--- config.mk ---
export PLATFORM = asap7
export DESIGN_NAME = prog_load_ctrl
export DESIGN_NICKNAME = d
export VERILOG_FILES = /design/src/rtl/pro_pkg.sv /design/src/rtl/prog_load_ctrl_run_budget_cnt.sv /design/src/rtl/prog_load_ctrl.sv
export SDC_FILE = /design/constraint.sdc
export NUM_CORES = 1
export LEC_CHECK = 0
export BUFFER_PORTS_ARGS = -buffer_cell BUFx2_ASAP7_75t_R
export CAP_MARGIN = 20
export CORE_MARGIN = 2.5
export CORE_UTILIZATION = 40
export CORNER = WC
export DETAILED_ROUTE_END_ITERATION = 8
export GPL_TIMING_DRIVEN = 1
export PLACE_DENSITY_LB_ADDON = 0.2
export SYNTH_ARGS = -nofsm -noshare
export SYNTH_HDL_FRONTEND = slang
export SYNTH_SLANG_ARGS = --single-unit
--- constraint.sdc ---
# times in ps, capacitances in fF
create_clock -name clock -period 1240 [get_ports clock]
set_clock_uncertainty 10 [all_clocks]
set_input_delay 248 -clock clock [delete_from_list [all_inputs] [get_ports clock]]
set_output_delay 248 -clock clock [all_outputs]
set_load 10 [all_outputs]
--- src/rtl/pro_pkg.sv ---
// Shared definitions for the program-load controller: state encoding and default widths.
package pro_pkg;

    localparam int DEFAULT_DATA_W = 32;
    localparam int DEFAULT_ADDR_W = 4;
    localparam int DEFAULT_CNT_W  = 16;

    typedef enum logic [2:0] {
        ST_IDLE  = 3'd0,
        ST_LOAD  = 3'd1,
        ST_PARK  = 3'd2,
        ST_ARMED = 3'd3,
        ST_RUN   = 3'd4,
        ST_DONE  = 3'd5,
        ST_ERR   = 3'd6
    } state_t;

endpackage

--- src/rtl/prog_load_ctrl_run_budget_cnt.sv ---
// Saturating run-cycle counter with a limit latched on run entry; flags the final budgeted cycle.
module run_budget_cnt #(
    parameter int CNT_W = 16
) (
    input  logic             clock,
    input  logic             reset_n,
    input  logic             clear,
    input  logic             load,
    input  logic             en,
    input  logic [CNT_W-1:0] limit_in,
    output logic [CNT_W-1:0] count,
    output logic             terminal
);

    logic [CNT_W-1:0] limit;

    // NOTE: sequential state uses non-blocking assignments so every register samples pre-edge values.
    always_ff @(posedge clock or negedge reset_n) begin
        if (!reset_n) begin
            count <= '0;
            limit <= '0;
        end else if (clear) begin
            count <= '0;
        end else if (load) begin
            count <= '0;
            limit <= limit_in;
        end else if (en && (count != '1)) begin
            count <= count + CNT_W'(1);
        end
    end

    // Compare one bit wider so a saturated count can never alias onto the limit.
    assign terminal = (limit != '0) &&
                      (({1'b0, count} + (CNT_W+1)'(1)) == {1'b0, limit});

endmodule

--- src/rtl/prog_load_ctrl.sv ---
// Streams a program into instruction memory from address 0, parks the bus, then runs the
// core until halt or until the optional cycle budget is spent.
module prog_load_ctrl
    import pro_pkg::*;
#(
    parameter int DATA_W   = DEFAULT_DATA_W,
    parameter int ADDR_W   = DEFAULT_ADDR_W,
    parameter int CNT_W    = DEFAULT_CNT_W,
    parameter int AUTO_RUN = 0
) (
    input  logic              clock,
    input  logic              reset_n,
    input  logic              load_req,
    input  logic              s_valid,
    output logic              s_ready,
    input  logic [DATA_W-1:0] s_data,
    input  logic              s_last,
    input  logic              start,
    input  logic              abort,
    input  logic [CNT_W-1:0]  run_budget,
    input  logic              halt_in,
    output logic [ADDR_W-1:0] mem_addr,
    output logic              mem_wr,
    output logic [DATA_W-1:0] mem_wdata,
    output logic              working,
    output logic [ADDR_W:0]   words_loaded,
    output logic [CNT_W-1:0]  cycles_run,
    output logic              done,
    output logic              timeout,
    output logic              err
);

    localparam int              DEPTH     = 2**ADDR_W;
    localparam logic [ADDR_W:0] LAST_ADDR = (ADDR_W+1)'(DEPTH - 1);

    state_t state;
    logic   beat;
    logic   cnt_clear;
    logic   cnt_load;
    logic   cnt_en;
    logic   cnt_term;

    assign beat = s_valid && s_ready;

    // NOTE: every always_comb output gets a default first, so no path can infer a latch.
    always_comb begin
        cnt_clear = 1'b0;
        cnt_load  = 1'b0;
        cnt_en    = 1'b0;
        if (!abort) begin
            case (state)
                ST_IDLE, ST_DONE, ST_ERR: cnt_clear = load_req;
                ST_PARK:                  cnt_load  = (AUTO_RUN != 0);
                ST_ARMED:                 cnt_load  = start;
                ST_RUN:                   cnt_en    = 1'b1;
                default:                  ;
            endcase
        end
    end

    run_budget_cnt #(
        .CNT_W (CNT_W)
    ) u_budget (
        .clock    (clock),
        .reset_n  (reset_n),
        .clear    (cnt_clear),
        .load     (cnt_load),
        .en       (cnt_en),
        .limit_in (run_budget),
        .count    (cycles_run),
        .terminal (cnt_term)
    );

    always_ff @(posedge clock or negedge reset_n) begin
        if (!reset_n) begin
            state        <= ST_IDLE;
            s_ready      <= 1'b0;
            mem_addr     <= '0;
            mem_wr       <= 1'b0;
            mem_wdata    <= '0;
            working      <= 1'b0;
            words_loaded <= '0;
            done         <= 1'b0;
            timeout      <= 1'b0;
            err          <= 1'b0;
        end else begin
            mem_wr <= 1'b0;
            if (abort) begin
                state   <= ST_IDLE;
                s_ready <= 1'b0;
                working <= 1'b0;
                done    <= 1'b0;
            end else begin
                case (state)
                    ST_IDLE, ST_DONE, ST_ERR: begin
                        if (load_req) begin
                            state        <= ST_LOAD;
                            s_ready      <= 1'b1;
                            words_loaded <= '0;
                            done         <= 1'b0;
                            timeout      <= 1'b0;
                            err          <= 1'b0;
                        end
                    end
                    ST_LOAD: begin
                        if (beat) begin
                            mem_wr       <= 1'b1;
                            mem_addr     <= words_loaded[ADDR_W-1:0];
                            mem_wdata    <= s_data;
                            words_loaded <= words_loaded + (ADDR_W+1)'(1);
                            if (s_last) begin
                                state   <= ST_PARK;
                                s_ready <= 1'b0;
                            end else if (words_loaded == LAST_ADDR) begin
                                state   <= ST_ERR;
                                s_ready <= 1'b0;
                                err     <= 1'b1;
                            end
                        end
                    end
                    ST_PARK: begin
                        mem_addr  <= '0;
                        mem_wdata <= '0;
                        working   <= (AUTO_RUN != 0);
                        state     <= (AUTO_RUN != 0) ? ST_RUN : ST_ARMED;
                    end
                    ST_ARMED: begin
                        if (start) begin
                            state   <= ST_RUN;
                            working <= 1'b1;
                        end
                    end
                    ST_RUN: begin
                        // Halt takes precedence, so a coincident budget expiry is not a timeout.
                        if (halt_in || cnt_term) begin
                            state   <= ST_DONE;
                            working <= 1'b0;
                            done    <= 1'b1;
                            timeout <= !halt_in;
                        end
                    end
                    default: state <= ST_IDLE;
                endcase
            end
        end
    end

endmodule

==> flow_summary.ini, run 1 <==
[outcome]
status = finished clean

[timing]
setup-violations-final = 0
clock.fmax_mhz = 1430
period_minus_slack_ps = 697
hold_viol_final = 0
rsz0062_at_grt = false
holdWs_ps = 74.1
tightestPinTransition_ps = 231
slew_headroom_pct = 27.8
period_share_pct = 56.2
slew_viol_final = 0
finalSetupTns_ps = 0

[placed_design]
dp.cells = 750
io_buffers = 118
place_congestion = 0.556
dp_hpwl_mm = 1.24
place_area_um2 = 79.8

[power_and_ir_drop]
powerDensity_nw_per_um2 = 3880
p_comb_share_pct = 55.9
pwr-share-seq_pct = 31.9
switchingPower_uw = 153
intPower_uw = 163
peakVddDrop_uv = 816
netSwitchingFraction_pct = 48.4
p_leak_uw = 0.784
p_clk_share_pct = 12.2

[cells_and_area]
regArea_um2 = 31.1
multi_input_area_um2 = 30.2
stdcell_area_um2 = 81.6
drive_gt1_share_pct = 29.2
nets = 723
fillCellCount = 893
finalNonFillerCells = 766
diodes = 0
synthToLayoutAreaGrowth_pct = 20.5

[cts]
cts_tree = done
cts_resized = 0
cts_max_level = 3
clk_pin_slew_worst_paths_ps = 42
cts_setup_buffers = 0
clk_latency_ps = 96
clockBufferDepth = 2
ctsHoldBuffers = 0
clockRootBuffer = BUFx4
numClockSinks = 82
cts_buffers = 9

[setup_path]
setup.worst_path.end_class = flop
reg2reg_slack_ps = 543
worstPathMaxFanout = 17
rr_endpoint = u_budget.count[1]
cp_slowest_cell = DFFASRHQNx1
crit_top_cell = OR4x2
critical_path_class = flop to flop
worstPathArrival_ps = 755
crit-reg2reg-launch = u_budget.count[2]
start_kind = flop
crit_path_start = u_budget.count[2]
max_stage_delay_ps = 129
reg2regPathDepth = 7
worstPathRequired_ps = 1298
crit_chain = OR4x2 -> OR4x2 -> OR3x1 -> AND2x2 -> NOR3x2 -> OR2x2 -> AO21x1

[route]
totalWireLength_mm = 1.64
drc = 0
dr_wl_m3_um = 677
firstDrtPassIters = 4
m4_length_um = 211
wl_m2_um = 678
ant_nets = 0
first_iter_violations = 152
route.vias.total = 5125
vias_per_cell = 6.69
wl_per_cell_um = 2.14

[synth]
synth_area_leaders = DFFASRHQNx1, AO21x1, AND3x1
async_reset_ff_share_pct = 100
ys_seq_area_share_pct = 45.9
syn_area_um2 = 67.7
synth_commonest_cells = DFFASRHQNx1, INVx1, AO21x1
yosysMostFrequentCell = DFFASRHQNx1
ys.warnings.count = 1
synth_top_area_share_pct = 45.9
yosysTopAreaCell = DFFASRHQNx1
ys_types = 37
syn_inst = 493
synthFlopType = DFFASRHQNx1
avgSynthCellArea_um2 = 0.137
postSynthRegisterBits = 82

[grt]
grt_pass1_vias = 4522
grt_first_pass_wirelength_mm = 2.49
overflow = 0
grt_max_degree = 54
grt_usage_pct = 6.00

[floorplanning]
die_y_um = 18.0
die-area_um2 = 324
num_io_pins = 119
core_area_um2 = 164
rows = 47
initial_core_util_pct = 41.2
floorplan.die.width_um = 18.0

[min_path]
hp-class = flop to flop
min_path_cells = 1
holdPathEnd = err
hp-start = err

[run]
cap_violations = 0
[metrics by stage]
stage               util (%)  power (uW)  setup WS (ps)
floorplan                  -         250            638
global placement        48.5         279            469
detailed placement      48.5         280            451
CTS                     49.6         319            552
global route            49.6         329            524
finish                  49.6         317            543
[critical path, delay by kind of cell (launching register included)]
| kind | cells | cell delay, ps |
|---|---|---|
| compound gates | 1 | 27 |
| flops | 1 | 129 |
| simple gates | 6 | 492 |
[cell type report]
| cell class | count | share of cell area [%] |
|---|---|---|
| clock buffers | 10 | 1.38 |
| clock inverters | 6 | 0.733 |
| inverters | 76 | 4.08 |
| multi-input cells | 294 | 37.0 |
| flip-flops and latches | 82 | 38.1 |
| well taps | 94 | 3.36 |
| tie cells | 82 | 4.40 |
| repair buffers | 122 | 10.9 |
[flip-flops by register name, indices dropped and copies added, names as in the netlist]
signal	flops
mem_addr	4
mem_wr	1
s_ready	1
working	1
u_budget.count	16
mem_wdata	32
u_budget.limit	16
words_loaded	5
state	3
err	1
done	1
timeout	1
[cells in the final DEF, fill, tap and decap left out, types with 2 or more instances in the layout]
cell	Yosys	layout
AND2x2	8	8
NOR2x1	29	29
INVx6	0	2
INVx5	0	2
OAI21x1	13	13
OR2x2	6	6
XNOR2x2	14	14
OA211x2	3	3
OA22x2	2	2
OAI22x1	2	2
AOI21x1	9	9
AOI211x1	3	3
BUFx4	0	10
TIEHIx1	1	82
INVx1	76	76
AO32x1	12	12
DFFASRHQNx1	82	82
AND4x1	4	4
OA21x2	10	10
BUFx2	37	121
NOR3x1	2	2
AND3x1	45	45
XOR2x2	6	6
OR4x1	11	11
OR3x1	20	20
AND5x1	2	2
NAND2x1	9	9
AO21x1	71	71
OR4x2	4	4
[how the worst max path moves through the flow]
stage / endpoint / slack [ps] / cells past startpoint
4_1_cts: u_budget.count[1] / 552 / 7
3_5_place_dp: u_budget.count[2] / 451 / 8
3_3_place_gp: u_budget.count[2] / 469 / 8
6_report: u_budget.count[1] / 543 / 7
2_1_floorplan: done / 638 / 9
5_1_grt: u_budget.count[1] / 524 / 7
[power by group through the flow]
| stage | clock, uW | combinational [uW] | sequential [uW] |
|---|---|---|---|
| 3_5_place_dp | 0 | 177 | 103 |
| 6_report | 38.5 | 177 | 101 |
| 5_1_grt | 41.9 | 184 | 103 |
| 3_3_place_gp | 0 | 176 | 102 |
| 2_1_floorplan | 0 | 153 | 97.1 |
| 4_1_cts | 39.8 | 178 | 101 |
[cells by family after synthesis]
group | synth area share, %
compound gates | 19.1
xor+xnor | 4.74
fa+ha+maj | 0.194
buf+inv | 9.45
flops | 45.9
other cells | 0.0646
simple gates | 20.5
[per-layer routing]
metal | part of all wire [%] | global-route usage [%] | vias up
M7 | 0 | 0 | -
M6 | 0 | 0 | 0
M5 | 4.2 | 2.05 | 0
M4 | 13 | 2.95 | 76
M3 | 41 | 9.98 | 334
M2 | 41 | 14.7 | 2798
M1 | - | - | 1917
Power figures use the tool's default switching activity.
==> run 2: changes to the inputs <==
==> constraint.sdc (replaced) <==
# times in ps, capacitances in fF
create_clock -name clock -period 730 [get_ports clock]
set_clock_uncertainty 10 [all_clocks]
set_input_delay 146 -clock clock [delete_from_list [all_inputs] [get_ports clock]]
set_output_delay 146 -clock clock [all_outputs]
set_load 10 [all_outputs]
==> run 2 against run 1 <==
  * Register-to-register slack got worse by 460 ps
  * Die area did not move
  * Highest routed layer unchanged
  * Largest cell class unchanged
  * Sequential power rose by 67%
==> flow_summary.ini, run 2 (synthesis gave the netlist of run 1 again) <==
[cells_and_area]
finalNonFillerCells = 769
regArea_um2 = 31.1
drive_gt1_share_pct = 29.5
layout_commonest_cell = BUFx2
diodes = 0
multi_input_area_um2 = 30.2
reg_top3 = mem_wdata: 32 flops, u_budget.count: 16 flops, u_budget.limit: 16 flops
fillCellCount = 905
stdcell_area_um2 = 82.0
final_core_util_pct = 49.8
nets = 726
largest-register = mem_wdata
final_cell_mix = BUFx2, DFFASRHQNx1, TIEHIx1, INVx1, AO21x1
synthToLayoutAreaGrowth_pct = 21.1
largest_reg_flops = 32

[setup_path]
max_stage_delay_ps = 123
crit_chain = OR3x1 -> OR4x2 -> OR3x1 -> AND2x2 -> NOR3x2 -> OR2x2 -> AO21x1
reg2reg_slack_ps = 79
crit_family = simple AND/OR/NAND/NOR gates
reg2regPathDepth = 7
path_depth = 7
crit-reg2reg-launch = u_budget.count[7]
crit_top_cell = OR3x1
crit_path_start = u_budget.count[7]
worstPathRequired_ps = 789
rr_endpoint = u_budget.count[1]
start_kind = flop
cp_num_buf_inv = 0
setup.worst_path.end_class = flop
worstPathMaxFanout = 17
cp_slowest_cell = DFFASRHQNx1
crit_path_end = u_budget.count[1]
worstPathArrival_ps = 710
critical_path_class = flop to flop

[grt]
grt_usage_pct = 6.16
grt_pass1_vias = 4713
grt_first_pass_wirelength_mm = 2.58
overflow = 0
grt_max_degree = 50

[cts]
cts_tree = done
cts_max_level = 3
cts_resized = 0
clk_latency_ps = 98
clk_pin_slew_worst_paths_ps = 42
cts_buffers = 9
ctsHoldBuffers = 0
cts_setup_buffers = 0
clockRootBuffer = BUFx4
clockBufferDepth = 2
numClockSinks = 82

[timing]
period_share_pct = 89.2
setup-violations-final = 0
period_minus_slack_ps = 651
hold_viol_final = 0
rsz0062_at_grt = false
slew_headroom_pct = 37.7
tightestPinTransition_ps = 199
slew_viol_final = 0
clock.fmax_mhz = 1540
finalSetupTns_ps = 0

[floorplanning]
initial_core_util_pct = 41.2
num_io_pins = 119
die-area_um2 = 324
core_area_um2 = 164
die_y_um = 18.0
rows = 47
floorplan.die.width_um = 18.0

[placed_design]
dp.cells = 753
place_congestion = 0.567
place_area_um2 = 80.1
io_buffers = 118
dp_hpwl_mm = 1.28

[outcome]
status = finished clean

[power_and_ir_drop]
powerDensity_nw_per_um2 = 6560
peakVddDrop_uv = 1660
p_leak_uw = 0.790

[route]
ant_nets = 0
drc = 0
wl_per_cell_um = 2.17
totalWireLength_mm = 1.67
first_iter_violations = 119
firstDrtPassIters = 4
vias_per_cell = 6.66
route.vias.total = 5120

[run]
cap_violations = 0

[min_path]
hp-class = input pin to flop
-- run 2: cell count changes in the layout (fill, tap and decap cells not counted) --
cell          delta
BUFx3            +2
INVx4            +2
BUFx10           -1
BUFx2            +1
BUFx8            +1
CKINVDCx5p33     +1
INVx3            -1
INVx5            -1
INVx6            -1
-- run 2: layer usage --
metal  track usage, %  up-vias  wire (um)
M1                  -     1923          -
M2               14.3     2801        674
M3               10.7      329        706
M4               3.04       67        204
M5               2.31        0         82
M6                  0        0          0
M7                  0        -          0
-- run 2: report_power, final --
group / leakage (uW) / internal, uW / switching, uW / total [uW]
Combinational: 0.584 / 109 / 195 / 304
Sequential: 0.177 / 142 / 27.0 / 169
Clock: 0.0282 / 25.1 / 39.8 / 64.9
-- run 2: area by class of cell --
| cell class | instances | share of cell area, % |
|---|---|---|
| tie | 82 | 4.37 |
| multi-input combinational | 294 | 36.8 |
| tap | 94 | 3.34 |
| timing repair buffer | 125 | 11.2 |
| sequential | 82 | 37.9 |
| inverter | 76 | 4.05 |
| clock inverter | 6 | 0.978 |
| clock buffer | 10 | 1.33 |
-- run 2: how the worst min path moves through the flow --
stage / startpoint / end / depth (start not counted)
finish: run_budget[5] / u_budget.limit[5] / 2
detailed placement: err / err / 1
global placement: err / err / 1
global route: run_budget[1] / u_budget.limit[1] / 2
CTS: run_budget[0] / u_budget.limit[0] / 2
floorplan: err / err / 1
-- run 2: per-stage QoR --
stage / setup slack (ps) / power, uW / hold slack [ps]
6_report: 78.6 / 538 / 62.8
5_1_grt: 63.1 / 559 / 56.4
4_1_cts: 85.1 / 541 / 60.6
3_5_place_dp: 88.9 / 477 / 75.5
3_3_place_gp: 99.0 / 474 / 74.5
2_1_floorplan: 128 / 425 / 71.6
==> run 3: changes to the inputs <==
--- a/config.mk
+++ b/config.mk
@@ -5,6 +5,7 @@
 export SDC_FILE = /design/constraint.sdc
 export NUM_CORES = 1
 export LEC_CHECK = 0
+export ABC_AREA = 1
 export BUFFER_PORTS_ARGS = -buffer_cell BUFx2_ASAP7_75t_R
 export CAP_MARGIN = 20
 export CORE_MARGIN = 2.5
==> run 3 against run 2 <==
  * Count of clock-buffer cells in the layout stayed put
  * Wire length is 11% higher
  * Sequential share of layout area is 2.9 points lower
  * Global-route usage is 0.40 points higher
  * Core utilization hardly changed
  * Final area is 8.3% higher
  * Setup slack better by 15 ps
  * Die area is 5.7% higher
  * Non-clock buffer count stayed put
  * Critical endpoint is now u_budget.count[7]
  * Largest cell class is now multi-input combinational cells
  * Largest power group unchanged
==> flow_summary.ini, run 3 <==
[timing]
clock.fmax_mhz = 1570
period_minus_slack_ps = 637
slew_viol_final = 0
period_share_pct = 87.2
setup-violations-final = 0
holdWs_ps = 65.7
finalWorstSetupSlack_ps = 93.3
finalSetupTns_ps = 0
rsz0062_at_grt = false
tightestPinTransition_ps = 256
hold_viol_final = 0
slew_headroom_pct = 20.0

[route]
wl_per_cell_um = 2.15
totalWireLength_mm = 1.85
drc = 0
m4_length_um = 191
first_iter_violations = 123
firstDrtPassIters = 4
dr_wl_m3_um = 855
ant_nets = 0
vias_per_cell = 6.38
wl_m2_um = 657
route.vias.total = 5465

[cells_and_area]
synthToLayoutAreaGrowth_pct = 21.4
final_cell_mix = BUFx2, INVx1, DFFASRHQNx1, TIEHIx1, AO21x1
largest_reg_flops = 32
finalNonFillerCells = 857
fillCellCount = 965
largest-register = mem_wdata
nets = 811
layout_commonest_cell = BUFx2
diodes = 0
drive_gt1_share_pct = 27.0
reg_top3 = mem_wdata: 32 flops, u_budget.count: 16 flops, u_budget.limit: 16 flops

[power_and_ir_drop]
p_leak_uw = 0.880
peakVddDrop_uv = 1660
powerDensity_nw_per_um2 = 6190

[floorplanning]
core_area_um2 = 178
rows = 49
num_io_pins = 119
die-area_um2 = 343
die_y_um = 18.5
floorplan.die.width_um = 18.5
initial_core_util_pct = 41.1

[cts]
cts_max_level = 3
cts_tree = done
clk_pin_slew_worst_paths_ps = 40
ctsHoldBuffers = 0
numClockSinks = 82
clk_latency_ps = 96
clockBufferDepth = 2
clockRootBuffer = BUFx4
cts_buffers = 9
cts_resized = 0
cts_setup_buffers = 0

[grt]
overflow = 0
grt_max_degree = 68
grt_first_pass_wirelength_mm = 2.86
grt_usage_pct = 6.56
grt_pass1_vias = 5224

[synth]
ys_types = 31
synth_top_area_share_pct = 42.5
syn_area_um2 = 73.1
async_reset_ff_share_pct = 100
avgSynthCellArea_um2 = 0.131
syn_inst = 558
synth_area_leaders = DFFASRHQNx1, AO21x1, NOR2x1
ys.warnings.count = 1
yosysTopAreaCell = DFFASRHQNx1
synth_commonest_cells = INVx1, DFFASRHQNx1, AO21x1
ys_seq_area_share_pct = 42.5
postSynthRegisterBits = 82
synthFlopType = DFFASRHQNx1
yosysMostFrequentCell = INVx1

[setup_path]
worstPathMaxFanout = 14
crit_top_cell = INVx1
worstPathRequired_ps = 780
worstPathArrival_ps = 687
cp_slowest_cell = DFFASRHQNx1
crit_family = compound AO/OA/AOI/OAI gates
setup.worst_path.end_class = flop
crit_chain = INVx1 -> AND3x2 -> INVx1 -> AO21x1 -> INVx1 -> OR4x1 -> OA211x2 -> INVx1 -> OAI22x1
max_stage_delay_ps = 135
start_kind = flop
critical_path_class = flop to flop
cp_num_buf_inv = 4

[min_path]
hp-class = input pin to flop

[placed_design]
io_buffers = 118
dp.cells = 842
dp_hpwl_mm = 1.46
post-place-ws_ps = 101
place_congestion = 0.569

[outcome]
status = finished clean

[run]
cap_violations = 0
## run 3: cell families after synthesis
group,count (synthesis),share of synthesized area [%]
AOI/OAI and AO/OA,122,17.5
xor gates and xnor gates,19,4.23
buffers and inverters,136,9.16
DFF,82,42.5
other,1,0.0598
and+or+nand+nor,198,26.6
## run 3: worst reg2reg max path, stage by stage, from the launching register on
cell and delay [ps]:
DFFASRHQNx1 135, INVx1 43, AND3x2 68, INVx1 37, AO21x1 43, INVx1 20
OR4x1 68, OA211x2 98, INVx1 50, OAI22x1 30
## run 3: area by class of cell
cell class	instances	area (um2)	share of cell area (%)
clock inverter	5	0.685	0.772
tie	82	3.59	4.04
timing repair buffer	125	9.14	10.3
multi-input combinational	339	35.3	39.7
sequential	82	31.1	35.0
tap	98	2.86	3.22
inverter	116	5.13	5.78
clock buffer	10	0.991	1.12
## run 3: power breakdown
group          internal (uW)  leakage, uW  switching (uW)
Sequential               138        0.170            19.7
Clock                   21.8       0.0237            38.5
Combinational            109        0.686             222
Total                    268        0.880             280
## run 3: routing by layer
layer / share of wire [%] / GRT usage (%) / vias up
M3: 46 / 12.5 / 333
M2: 36 / 13.8 / 2980
M6: 0 / 0 / 0
M7: 0 / 0 / -
M4: 10 / 2.44 / 91
M5: 7.6 / 3.48 / 0
M1: - / - / 2061
## run 3: stage by stage
stage               area, um2  utilization, %  power, uW
floorplan                76.6               -        438
finish                   88.7            49.9        549
detailed placement       87.1            48.9        493
CTS                      88.7            49.9        554
global placement         87.1            48.9        490
global route             88.7            49.9        573
## run 3: worst paths after layout
path                          startpoint            endpoint  slack (ps)  depth (start not counted)
max in group asynchronous        reset_n              mem_wr         452                          2
max reg2reg                     state[0]   u_budget.count[7]          93                          9
min                        run_budget[0]   u_budget.limit[0]          66                          2
min in group asynchronous        reset_n  u_budget.count[10]          85                          1
max                             state[0]   u_budget.count[7]          93                          9
min reg2reg                          err                 err          76                          1
